## config.mk

```make
export PLATFORM = asap7
export DESIGN_NAME = ex_ctrl
export DESIGN_NICKNAME = d
export VERILOG_FILES = /design/src/rtl/ex_pkg.sv /design/src/rtl/ex_mul_iter.sv /design/src/rtl/ex_ctrl.sv
export SDC_FILE = /design/constraint.sdc
export NUM_CORES = 1
export LEC_CHECK = 0
export ABC_AREA = 1
export ABC_CLOCK_PERIOD_IN_PS = 5230
export CORE_AREA = 1 1 22.4 22.6
export CORNER = WC
export CTS_CLUSTER_DIAMETER = 50
export DETAILED_ROUTE_END_ITERATION = 8
export DIE_AREA = 0 0 23.4 23.6
export DONT_BUFFER_PORTS = 1
export GPL_ROUTABILITY_DRIVEN = 0
export PLACE_DENSITY = 0.78
export SKIP_LAST_GASP = 1
export SLEW_MARGIN = 20
export SYNTH_ARGS = -nofsm -noshare
export SYNTH_HDL_FRONTEND = slang
export SYNTH_HIERARCHICAL = 1
export SYNTH_MINIMUM_KEEP_SIZE = 0
export SYNTH_SLANG_ARGS = --single-unit
```

## constraint.sdc

```tcl
# times in ps, capacitances in fF
create_clock -name clk -period 5230 [get_ports clk]
set_input_delay 523 -clock clk [delete_from_list [all_inputs] [get_ports clk]]
set_output_delay 523 -clock clk [all_outputs]
set_load 2 [all_outputs]
```

## src/rtl/ex_pkg.sv

```systemverilog
// ex_pkg: shared definitions for the EX-stage sequencer.
//   op_e          op class carried on in_op
//   Alu*          ALUctr encodings driven to the EX ALU
//   Asrc*/Bsrc*   ALUASrc / ALUBSrc operand selects
//   state_e       sequencer states
//   op_to_alu_ctl decode of an op class into its ALU controls
package ex_pkg;

  typedef enum logic [3:0] {
    OpAdd  = 4'd0,
    OpSub  = 4'd1,
    OpSlt  = 4'd2,
    OpSltu = 4'd3,
    OpOr   = 4'd4,
    OpAddi = 4'd5,
    OpOri  = 4'd6,
    OpLui  = 4'd7,
    OpJal  = 4'd8,
    OpBeq  = 4'd9,
    OpMul  = 4'd10
  } op_e;

  localparam logic [3:0] AluAdd   = 4'b0000;
  localparam logic [3:0] AluSub   = 4'b1000;
  localparam logic [3:0] AluSlt   = 4'b0010;
  localparam logic [3:0] AluSltu  = 4'b0011;
  localparam logic [3:0] AluOr    = 4'b0110;
  localparam logic [3:0] AluPassB = 4'b1111;

  localparam logic       AsrcBusA = 1'b0;
  localparam logic       AsrcPc   = 1'b1;
  localparam logic [1:0] BsrcBusB = 2'b00;
  localparam logic [1:0] BsrcFour = 2'b01;
  localparam logic [1:0] BsrcImm  = 2'b10;

  typedef enum logic [1:0] {
    StIdle = 2'd0,
    StAlu  = 2'd1,
    StMul  = 2'd2,
    StHold = 2'd3
  } state_e;

  typedef struct packed {
    logic [3:0] ctr;
    logic       asrc;
    logic [1:0] bsrc;
  } alu_ctl_t;

  function automatic alu_ctl_t op_to_alu_ctl(op_e op);
    alu_ctl_t c;
    c = '{ctr: AluAdd, asrc: AsrcBusA, bsrc: BsrcBusB};
    case (op)
      OpAdd:   c = '{ctr: AluAdd,   asrc: AsrcBusA, bsrc: BsrcBusB};
      OpSub:   c = '{ctr: AluSub,   asrc: AsrcBusA, bsrc: BsrcBusB};
      OpSlt:   c = '{ctr: AluSlt,   asrc: AsrcBusA, bsrc: BsrcBusB};
      OpSltu:  c = '{ctr: AluSltu,  asrc: AsrcBusA, bsrc: BsrcBusB};
      OpOr:    c = '{ctr: AluOr,    asrc: AsrcBusA, bsrc: BsrcBusB};
      OpAddi:  c = '{ctr: AluAdd,   asrc: AsrcBusA, bsrc: BsrcImm};
      OpOri:   c = '{ctr: AluOr,    asrc: AsrcBusA, bsrc: BsrcImm};
      OpLui:   c = '{ctr: AluPassB, asrc: AsrcBusA, bsrc: BsrcImm};
      OpJal:   c = '{ctr: AluAdd,   asrc: AsrcPc,   bsrc: BsrcFour};
      OpBeq:   c = '{ctr: AluSub,   asrc: AsrcBusA, bsrc: BsrcBusB};
      default: ; // MUL does not use the ALU
    endcase
    return c;
  endfunction

endpackage

```

## src/rtl/ex_mul_iter.sv

```systemverilog
// ex_mul_iter: fixed-latency shift-and-add multiplier, one bit per cycle.
//   clk, rst            clock, asynchronous active-high reset (aborts the op)
//   start               load mcand_in/mplier_in, clear acc and cnt
//   mcand_in, mplier_in operands
//   busy                iterating
//   done                final iteration this cycle; product is valid now
//   product             accumulator value after this cycle's add (low XLEN bits)
module ex_mul_iter #(
  parameter int unsigned XLEN  = 32,
  parameter int unsigned ITERS = 32
) (
  input  logic            clk,
  input  logic            rst,
  input  logic            start,
  input  logic [XLEN-1:0] mcand_in,
  input  logic [XLEN-1:0] mplier_in,
  output logic            busy,
  output logic            done,
  output logic [XLEN-1:0] product
);

  localparam int unsigned CntW = (ITERS > 1) ? $clog2(ITERS) : 1;

  logic [XLEN-1:0] r_acc, r_mcand, r_mplier;
  logic [CntW-1:0] r_cnt;
  logic            r_busy;
  logic [XLEN-1:0] w_acc_next;

  assign w_acc_next = r_mplier[0] ? (r_acc + r_mcand) : r_acc;
  assign busy       = r_busy;
  assign done       = r_busy && (r_cnt == CntW'(ITERS - 1));
  // Exposed combinationally so the last add lands in the result on the done edge.
  assign product    = w_acc_next;

  always_ff @(posedge clk or posedge rst) begin
    if (rst) begin
      r_acc    <= '0;
      r_mcand  <= '0;
      r_mplier <= '0;
      r_cnt    <= '0;
      r_busy   <= 1'b0;
    end else if (start) begin
      r_acc    <= '0;
      r_mcand  <= mcand_in;
      r_mplier <= mplier_in;
      r_cnt    <= '0;
      r_busy   <= 1'b1;
    end else if (r_busy) begin
      r_acc    <= w_acc_next;
      r_mcand  <= r_mcand << 1;
      r_mplier <= r_mplier >> 1;
      r_cnt    <= r_cnt + CntW'(1);
      if (done) r_busy <= 1'b0;
    end
  end

endmodule

```

## src/rtl/ex_ctrl.sv

```systemverilog
// ex_ctrl: EX-stage sequencer. Holds the ID/EX register, drives the external ALU,
// resolves BEQ/JAL redirects, runs the iterative MUL and hands results to MEM.
//   clk, rst                         clock, asynchronous active-high reset
//   in_valid/in_ready, in_*          op from ID (op class, pc, operands, rd)
//   alu_ctr/asrc/bsrc, alu_pc..imm   registered controls and operands to the ALU
//   alu_out/alu_zero/alu_target      ALU results sampled in the ALU state
//   out_valid/out_ready, out_*       result handshake to MEM
//   redirect, redirect_pc            one-cycle taken-branch/jump pulse
module ex_ctrl
  import ex_pkg::*;
#(
  parameter int unsigned XLEN      = 32,
  parameter int unsigned MUL_ITERS = 32
) (
  input  logic            clk,
  input  logic            rst,
  input  logic            in_valid,
  output logic            in_ready,
  input  logic [3:0]      in_op,
  input  logic [XLEN-1:0] in_pc,
  input  logic [XLEN-1:0] in_busA,
  input  logic [XLEN-1:0] in_busB,
  input  logic [XLEN-1:0] in_imm,
  input  logic [4:0]      in_rd,
  output logic [3:0]      alu_ctr,
  output logic            alu_asrc,
  output logic [1:0]      alu_bsrc,
  output logic [XLEN-1:0] alu_pc,
  output logic [XLEN-1:0] alu_busA,
  output logic [XLEN-1:0] alu_busB,
  output logic [XLEN-1:0] alu_imm,
  input  logic [XLEN-1:0] alu_out,
  input  logic            alu_zero,
  input  logic [XLEN-1:0] alu_target,
  output logic            out_valid,
  input  logic            out_ready,
  output logic [XLEN-1:0] out_result,
  output logic [4:0]      out_rd,
  output logic            out_we,
  output logic            redirect,
  output logic [XLEN-1:0] redirect_pc
);

  state_e          r_state;
  op_e             r_op;
  alu_ctl_t        r_ctl;
  logic [XLEN-1:0] r_pc, r_busA, r_busB, r_imm;
  logic [XLEN-1:0] r_result, r_redirect_pc;
  logic [4:0]      r_rd;
  logic            r_we, r_redirect;

  op_e             w_in_op;
  alu_ctl_t        w_in_ctl;
  logic            w_in_ready, w_accept, w_mul_start;
  logic            w_mul_busy, w_mul_done;
  logic [XLEN-1:0] w_mul_product;

  assign w_in_op     = op_e'(in_op);
  assign w_in_ctl    = op_to_alu_ctl(w_in_op);
  assign w_accept    = in_valid && w_in_ready;
  assign w_mul_start = w_accept && (w_in_op == OpMul);

  always_comb begin
    w_in_ready = 1'b0;
    unique case (r_state)
      StIdle:  w_in_ready = 1'b1;
      StHold:  w_in_ready = out_ready;
      default: w_in_ready = 1'b0;
    endcase
    // Hold off ID during reset, during the redirect pulse (the op in ID is on the
    // wrong path) and while the multiplier still owns the stage.
    if (rst || r_redirect || w_mul_busy) w_in_ready = 1'b0;
  end

  ex_mul_iter #(
    .XLEN (XLEN),
    .ITERS(MUL_ITERS)
  ) u_mul (
    .clk      (clk),
    .rst      (rst),
    .start    (w_mul_start),
    .mcand_in (in_busA),
    .mplier_in(in_busB),
    .busy     (w_mul_busy),
    .done     (w_mul_done),
    .product  (w_mul_product)
  );

  always_ff @(posedge clk or posedge rst) begin
    if (rst) begin
      r_state       <= StIdle;
      r_op          <= OpAdd;
      r_ctl         <= '0;
      r_pc          <= '0;
      r_busA        <= '0;
      r_busB        <= '0;
      r_imm         <= '0;
      r_result      <= '0;
      r_redirect_pc <= '0;
      r_rd          <= '0;
      r_we          <= 1'b0;
      r_redirect    <= 1'b0;
    end else begin
      r_redirect <= 1'b0;
      unique case (r_state)
        StAlu: begin
          r_result      <= alu_out;
          r_redirect_pc <= alu_target;
          r_redirect    <= (r_op == OpJal) || ((r_op == OpBeq) && alu_zero);
          r_state       <= StHold;
        end
        StMul: begin
          if (w_mul_done) begin
            r_result <= w_mul_product;
            r_state  <= StHold;
          end
        end
        StHold: begin
          if (out_ready) r_state <= StIdle;
        end
        default: ;
      endcase
      // Accept is only possible in IDLE or in a draining HOLD, so this overrides
      // the HOLD->IDLE step when a new op arrives on the drain edge.
      if (w_accept) begin
        r_op    <= w_in_op;
        r_ctl   <= w_in_ctl;
        r_pc    <= in_pc;
        r_busA  <= in_busA;
        r_busB  <= in_busB;
        r_imm   <= in_imm;
        r_rd    <= in_rd;
        r_we    <= (w_in_op != OpBeq) && (in_rd != 5'd0);
        r_state <= (w_in_op == OpMul) ? StMul : StAlu;
      end
    end
  end

  assign in_ready    = w_in_ready;
  assign alu_ctr     = r_ctl.ctr;
  assign alu_asrc    = r_ctl.asrc;
  assign alu_bsrc    = r_ctl.bsrc;
  assign alu_pc      = r_pc;
  assign alu_busA    = r_busA;
  assign alu_busB    = r_busB;
  assign alu_imm     = r_imm;
  assign out_valid   = (r_state == StHold);
  assign out_result  = r_result;
  assign out_rd      = r_rd;
  assign out_we      = r_we;
  assign redirect    = r_redirect;
  assign redirect_pc = r_redirect_pc;

endmodule

```

==> results of run 1 <==
## worst max-delay path, delay by kind of cell
family / cells / cell delay, ps
buf+inv: 2 / 65
simple gates: 2 / 104
## final cells by class
class / instances / area, sq um / area share, %
flip-flops and latches: 313 / 118.7 / 40.79
clock inverters: 6 / 0.7436 / 0.2556
repair buffers: 25 / 3.062 / 1.053
multi-input cells: 1208 / 126.9 / 43.61
inverters: 367 / 16.46 / 5.659
clock buffers: 27 / 6.809 / 2.341
tie cells: 313 / 13.69 / 4.707
well taps: 158 / 4.607 / 1.584
## per-layer routing
layer  track usage, %  wire length [um]  up-vias
M7                  0                 0        -
M4              6.031               940      288
M5              3.747               344        2
M3              23.51              2633     1402
M6                  0                 0        0
M1                  -                 -     6495
M2              28.55              1971     9855
## state kept, by name, summed over array words and instances (netlist names)
name and count:
alu_busB 32, u_mul/r_cnt 5, u_mul/r_mplier 32, alu_pc 32, r_op 4, redirect_pc 32, out_we 1, alu_imm 32
out_result 32, redirect 1, u_mul/r_mcand 32, out_rd 5, alu_busA 32, r_state 2, alu_ctr 4, u_mul/r_acc 32
u_mul/busy 1, alu_bsrc 2
## logic make-up after synthesis
kind of cell,share of synthesized area (%)
AO/OA/AOI/OAI,22.23
adder cells (fa/ha/maj),0.6536
flip-flops,43.60
AND/OR/NAND/NOR,20.30
other,0.03214
XOR/XNOR,3.429
buffers and inverters,9.756
## per-stage QoR
stage / hold WS [ps] / utilization [%]
finish: 83.92 / 63.94
global route: 86.86 / 63.94
CTS: 84.56 / 63.68
detailed placement: 84.85 / 62.02
global placement: 83.38 / 61.97
floorplan: 79.56 / -
## synth_stat cells
cell type	number	area, sq um
AOI211x1	1	0.1750
AO221x1	30	4.374
AO22x2	3	0.4374
BUFx3	13	1.137
AO21x1	147	12.86
AO21x2	82	8.369
AO31x2	1	0.2333
BUFx4f	5	0.5832
AO22x1	10	1.312
NAND3x1	10	1.604
OR4x1	1	0.1021
AOI21x1	79	9.215
BUFx6f	9	1.312
TIEHIx1	2	0.08748
OR3x1	8	0.6998
BUFx12	1	0.2333
BUFx2	63	4.593
AND3x4	2	0.4082
BUFx12f	9	2.362
AND5x1	1	0.1166
NAND2x2	16	2.333
NAND3x2	1	0.2916
OAI21x1	98	11.43
OA211x2	1	0.1166
AOI221x1	31	6.328
XOR2x1	2	0.3499
INVx3	1	0.07290
AND2x2	179	15.66
NOR2x1	169	14.78
DFFASRHQNx1	313	118.7
NOR3x1	1	0.1604
XNOR2x2	19	3.047
XOR2x2	37	5.934
MAJx2	12	1.575
OAI22x1	9	1.312
AOI22x1	1	0.1458
OA21x2	41	4.184
FAx1	1	0.2041
NAND2x1	140	12.25
OR2x2	1	0.08748
INVx1	349	15.27
AND3x1	69	6.036
NOR2x2	5	0.7290
INVx2	17	0.9914
## where the power goes
| group | switching (mW) | total (mW) | leakage (nW) | internal [mW] |
|---|---|---|---|---|
| clock network | 0.0190 | 0.0408 | 153 | 0.0216 |
| logic | 0.0897 | 0.159 | 1800 | 0.0675 |
| registers | 0.0165 | 0.106 | 722 | 0.0889 |
## worst paths after layout
| path | from | to | slack, ps | depth (start not counted) |
|---|---|---|---|---|
| max | rst | in_ready | 4002 | 4 |
| min in group asynchronous | rst | u_mul/r_mplier[26] | 380 | 1 |
| min reg2reg | alu_ctr[3] | alu_ctr[3] | 84 | 1 |
| max reg2reg | r_state[1] | u_mul/r_mcand[23] | 4175 | 10 |
| max in group asynchronous | rst | alu_imm[28] | 4479 | 3 |
| min | alu_ctr[3] | alu_ctr[3] | 84 | 1 |
==> results.toml, run 1 <==
[clock_network]
clock-sinks = 313
ctsHtreeMaxLevel = 1
numCtsBuffers = 19
cts_tree = "done"
clk_latency_ps = 127
postCtsSetupBuffers = 0
cts-hold-fix-buffers = 0
path_clk_slew_ps = 24
cts-root-buf = "BUFx8"
clk_path_buf_depth = 3
cts_resized = 0

[timing]
fin_tns_setup_ps = 0
max_slew_margin_pct = 14.89
hold_viol_final = 0
tightest_slew_ps = 272.3
layout_setup_ws_ps = 4002
setup_viol = 0
rsz0062_at_grt = "no"
finalCritPeriodShare_pct = 23.49
max_freq_ghz = 0.8140
skew_ps = 12.92
fin_crit_ps = 1228
finalMaxSlewViolations = 0

[floorplanning]
core-area_sq_um = 455.0
ios = 414
die_w_um = 23.40
initial_utilization_pct = 59.82
fp-row-count = 79
die-area_sq_um = 552.2
die_y_um = 23.60

[min_path]
hold_path_class = "register to register"

[detailed_routing]
postRouteAntennaNets = 0
drt_iter0_drc = 443
vias_per_cell = 7.465
vias = 18042
wire_per_inst_um = 2.437
drc = 0
first_pass_iters = 4
routed_wl_mm = 5.890

[setup_path]
worstSetupPathType = "input pin to output port"
worstPathMaxFanout = 30
required_ps = 4707
crit_path_max_incr_delay_ps = 70
path_cells = "INVx4, AND3x4, INVx1, NOR2x1"
timing.critical_path.from_type = "input pin"
cp_data_arrival_time_ps = 705
slowest_stage = "AND3x4"
cp-end-kind = "output port"

[run_status]
status = "finished, final reports clean"

[logic_synthesis]
yosysWarnings = 33
post_synth_num_cell_types = 44
syn_area_sq_um = 272.2
syn_inst = 1990
ys_ff_latch = 313
yosysSeqAreaShare_pct = 43.60
synth_area_per_cell_sq_um = 0.1368

[placement]
place_area_sq_um = 282.2
pre_cts_ws_ps = 3937
dp_cells = 2380
io_buffers = 0
dpl.hpwl_mm = 4.634

[grt]
grt_pass1_wl_mm = 8.978
gr-total-overflow = 0
grt_max_degree = 76
grtUsageTotal_pct = 12.45
grt_pass1_vias = 16264

[layout]
nFillCells = 2373
final_area_sq_um = 290.9
n_antenna_cell = 0
syn2layout_area_growth_pct = 6.884
final_cell_mix = "INVx1, DFFASRHQNx1, TIEHIx1"
nNetsFinal = 2454
final_cells = 2417
layout_commonest_cell = "INVx1"
drive_gt1_share_pct = 21.25

[pwr]
p_per_area_nw_per_um2 = 1051
ir_worst_vdd_mv = 0.6289
total_power_mw = 0.3058
p_leak_nw = 2676

[job]
drv_cap = 0
No activity file was read; power rests on OpenSTA's default activity.
==> run 2, diff against run 1 <==
- ABC_CLOCK_PERIOD_IN_PS: 5230 -> 1170
- clock period: 5230 -> 1170 ps (I/O delays scaled with it)
==> run 2 against run 1 <==
Against the previous run: global-route usage up 0.62 points; hold slack got worse by 78 ps; critical path depth grew 6; flip-flop and latch count is the same; combinational power increased to 4.5 times the previous value; final cell count rose by 5.9%; final area up 3.8%; clock-buffer cell count fell by 7; critical endpoint is now u_mul/r_mplier[30]; largest cell class unchanged.
==> results.toml, run 2 (same netlist as run 1, synthesis figures left out) <==
[setup_path]
cp-end-kind = "register"
cp_data_arrival_time_ps = 924
cp_top_family = "buffers and inverters"
slowest_stage = "INVx2"
worstSetupPathType = "register to register"
crit_buf_inv = 3
timing.critical_path.from_type = "register"
worstPathMaxFanout = 43
crit_path_max_incr_delay_ps = 130
required_ps = 1261
path_cells = "BUFx2, NAND2x1, AOI21x1, NAND3x2, NOR2x2, NOR2x1, BUFx3, INVx2, OAI22x1, AO21x1"
reg2reg_slack_ps = 338

[timing]
rsz0062_at_grt = "no"
finalMaxSlewViolations = 0
skew_ps = 13.96
tightest_slew_ps = 232.2
finalCritPeriodShare_pct = 71.14
max_slew_margin_pct = 27.43
hold_viol_final = 0
fin_tns_setup_ps = 0
setup_viol = 0
max_freq_ghz = 1.201
fin_crit_ps = 832.3

[pwr]
p_leak_nw = 2839
ir_worst_vdd_mv = 3.078
p_per_area_nw_per_um2 = 4518
total_power_mw = 1.364

[floorplanning]
die_w_um = 23.40
ios = 414
initial_utilization_pct = 59.82
core-area_sq_um = 455.0
die_y_um = 23.60
fp-row-count = 79
die-area_sq_um = 552.2

[placement]
dp_cells = 2378
io_buffers = 0
dpl.hpwl_mm = 4.681

[detailed_routing]
routed_wl_mm = 6.181
drt_iter0_drc = 629
postRouteAntennaNets = 0
drc = 0
first_pass_iters = 4
vias_per_cell = 7.369
vias = 18864
wire_per_inst_um = 2.414

[clock_network]
cts_resized = 0
ctsHtreeMaxLevel = 1
clock-sinks = 313
clk_latency_ps = 127
cts-root-buf = "BUFx8"
cts_tree = "done"
path_clk_slew_ps = 25
clk_path_buf_depth = 3
numCtsBuffers = 19

[layout]
n_antenna_cell = 0
layout_commonest_cell = "INVx1"
final_cells = 2560
final_cell_mix = "INVx1, DFFASRHQNx1, TIEHIx1"
nNetsFinal = 2597
drive_gt1_share_pct = 25.94
syn2layout_area_growth_pct = 10.97

[run_status]
status = "finished, final reports clean"

[grt]
grt_pass1_wl_mm = 9.443
grt_max_degree = 101
gr-total-overflow = 0
grtUsageTotal_pct = 13.07
grt_pass1_vias = 17133

[min_path]
hold_path_class = "input pin to asynchronous set/reset pin"

[job]
drv_cap = 0
==> run 2: changes by cell type in the layout (fill, tap and decap cells not counted), moves of 2 or more <==
cell / previous run / this run
BUFx2: 13 / 152
INVx6: 0 / 5
BUFx5: 5 / 2
BUFx6f: 0 / 3
INVx3: 4 / 7
BUFx16f: 18 / 20
BUFx4f: 2 / 0
BUFx8: 6 / 4
INVx4: 4 / 2
==> run 2: final timing paths <==
check	start	endpoint	depth (start not counted)
setup / recovery	r_state[1]	u_mul/r_mplier[30]	10
hold / removal	rst	alu_busB[17]	2
setup reg to reg	r_state[1]	u_mul/r_mplier[30]	10
hold reg to reg	alu_ctr[3]	alu_ctr[3]	1
max in group asynchronous	rst	alu_imm[21]	4
min in group clk	out_ready	r_state[0]	2
==> run 2: metrics by stage <==
| stage | setup slack, ps | hold slack (ps) | cell area, sq um | util (%) |
|---|---|---|---|---|
| finish | 337.7 | 6.360 | 302.0 | 66.38 |
| global route | 294.6 | 1.013 | 302.0 | 66.38 |
| CTS | 195.6 | 3.200 | 299.3 | 65.79 |
| detailed placement | 199.0 | 83.42 | 282.0 | 61.99 |
| global placement | 222.1 | 82.81 | 282.0 | 61.99 |
| floorplan | 38.07 | 79.56 | 285.8 | - |
==> run 2: final cells by class <==
| class | instances | area (sq um) |
|---|---|---|
| Fill cell | 2209 | 153.0 |
| Multi-Input combinational cell | 1208 | 126.9 |
| Sequential cell | 313 | 118.7 |
| Inverter | 367 | 16.49 |
| Timing Repair Buffer | 168 | 14.41 |
| Tie cell | 313 | 13.69 |
| Clock buffer | 20 | 5.832 |
| Tap cell | 158 | 4.607 |
| Clock inverter | 13 | 1.473 |
==> run 2: layer usage <==
layer | wire (um) | track usage [%]
M5 | 298 | 3.276
M7 | 0 | 0
M6 | 2 | 0
M3 | 2865 | 25.20
M4 | 975 | 5.560
M2 | 2039 | 30.69
==> run 2: where the power goes <==
part / switching (mW) / leakage [nW] / internal, mW / total, mW
logic: 0.406 / 1970 / 0.306 / 0.714
registers: 0.0734 / 722 / 0.397 / 0.471
clock network: 0.0909 / 149 / 0.0880 / 0.179
total: 0.571 / 2840 / 0.791 / 1.36
==> run 2: what timing repair did <==
item                      4_1_cts  5_1_grt
setup buffers                   0        0
hold endpoints to repair      202       14
hold buffers                  137        4
==> run 3, diff against run 2 <==
- ABC_CLOCK_PERIOD_IN_PS: 1170 -> 690
- CORE_AREA: 1 1 22.4 22.6 -> 1 1 22.8 23
- DIE_AREA: 0 0 23.4 23.6 -> 0 0 23.8 24
- clock period: 1170 -> 690 ps (I/O delays scaled with it)
==> run 3 against run 2 <==
Against the previous run: sequential share of layout area shrank 3.2 points; final area grew 9.0%; clock power grew 72%; combinational power grew 92%; setup slack lost 260 ps; utilization grew 2.8 points; non-clock buffer count grew 383; die area grew 3.4%; hold slack lost 3.7 ps; clock skew shrank 1.3 ps; largest cell class unchanged.
==> results.toml, run 3 (same netlist as run 1, synthesis figures left out) <==
[run_status]
status = "finished, final reports clean"

[detailed_routing]
first_pass_iters = 4
drc = 0
routed_wl_mm = 7.178
m3_length_mm = 3.517
vias_per_cell = 7.227
drt_iter0_drc = 548
wl_m4_mm = 1.128
wl_m2_mm = 2.222
postRouteAntennaNets = 0
wire_per_inst_um = 2.436
vias = 21297

[clock_network]
cts-hold-fix-buffers = 487
cts-root-buf = "BUFx8"
postCtsSetupBuffers = 0
numCtsBuffers = 19
clk_path_buf_depth = 3
cts_tree = "done"
ctsHtreeMaxLevel = 1
clk_latency_ps = 126
path_clk_slew_ps = 30
clock-sinks = 313

[timing]
finalCritPeriodShare_pct = 89.09
tightest_slew_ps = 212.9
max_freq_ghz = 1.627
hold-worst-slack_ps = 2.630
setup_viol = 0
fin_tns_setup_ps = 0
fin_crit_ps = 614.7
layout_setup_ws_ps = 75.25
skew_ps = 12.69
max_slew_margin_pct = 33.48
hold_viol_final = 0
rsz0062_at_grt = "no"
finalMaxSlewViolations = 0

[layout]
n_antenna_cell = 0
syn2layout_area_growth_pct = 20.97
final_area_sq_um = 329.2
nNetsFinal = 2980
nFillCells = 2127
post-route-util_pct = 69.17
drive_gt1_share_pct = 36.12
layout_commonest_cell = "BUFx2"
final_cell_mix = "BUFx2, INVx1, DFFASRHQNx1, TIEHIx1, AND2x2"
final_cells = 2947

[pwr]
total_power_mw = 2.486
p_leak_nw = 3247
p_per_area_nw_per_um2 = 7552
ir_worst_vdd_mv = 6.451

[floorplanning]
ios = 414
fp-row-count = 81
die-area_sq_um = 571.2
die_w_um = 23.80
core-area_sq_um = 475.9
die_y_um = 24
initial_utilization_pct = 57.18

[setup_path]
required_ps = 778
cp_top_family = "compound AO/OA/AOI/OAI gates"
worstPathMaxFanout = 5
cp-end-kind = "register"
path_cells = "XOR2x2, AND2x2, NAND2x1, NOR2x1, OAI21x1, AOI21x1, OAI21x1, AOI21x1, AO21x1, AND3x1, AO21x1, OA21x2"
slowest_stage = "DFFASRHQNx1"
timing.critical_path.from_type = "register"
crit_path_max_incr_delay_ps = 131
worstSetupPathType = "register to register"
cp_data_arrival_time_ps = 703
crit_buf_inv = 0

[job]
drv_cap = 0

[grt]
grtUsageTotal_pct = 14.35
grt_pass1_wl_mm = 10.66
grt_pass1_vias = 19559
gr-total-overflow = 0
grt_max_degree = 89

[placement]
pre_cts_ws_ps = 78.07
dp_cells = 2399
io_buffers = 0
place_area_sq_um = 283.6
dpl.hpwl_mm = 4.720

[min_path]
hold_path_class = "input pin to register"
==> run 3: cell count changes in the layout (fill, tap and decap cells not counted), moves of 2 or more <==
cell,before,now
BUFx2,152,534
BUFx3,3,7
BUFx16f,20,17
BUFx5,2,4
INVx3,7,5
INVx5,2,0
==> run 3: layout make-up <==
| type | count | area, sq um | area share [%] |
|---|---|---|---|
| clock inverter | 11 | 1.298 | 0.3942 |
| inverter | 367 | 16.52 | 5.018 |
| tap | 162 | 4.724 | 1.435 |
| tie | 313 | 13.69 | 4.159 |
| sequential | 313 | 118.7 | 36.04 |
| multi-input combinational | 1208 | 126.9 | 38.53 |
| timing repair buffer | 551 | 41.36 | 12.56 |
| clock buffer | 22 | 6.109 | 1.856 |
==> run 3: tightest hold or removal path, cell delays in order <==
cell and delay, ps:
BUFx2 24, AO21x1 30, OA21x2 35
==> run 3: where the power goes <==
group / leakage, nW / total, mW / switching [mW] / internal [mW]
sequential: 722 / 0.806 / 0.132 / 0.674
combinational: 2370 / 1.37 / 0.750 / 0.620
clock: 150 / 0.308 / 0.155 / 0.153
==> run 3: per-layer routing <==
layer / global-route usage (%) / share of wire, %
M7: 0.04839 / 0
M5: 3.260 / 4.3
M3: 29.37 / 49
M4: 5.328 / 16
M6: 0.01086 / 0
M2: 32.63 / 31
==> run 3: final timing paths <==
path	from	end	slack, ps	depth (start not counted)
setup / recovery	u_mul/r_acc[14]	out_result[23]	75	12
hold / removal	alu_out[25]	out_result[25]	3	3
setup reg to reg	u_mul/r_acc[14]	out_result[23]	75	12
hold reg to reg	r_op[0]	r_op[0]	85	1
max in group asynchronous	rst	alu_busB[22]	329	5
min in group asynchronous	rst	redirect_pc[0]	7	3
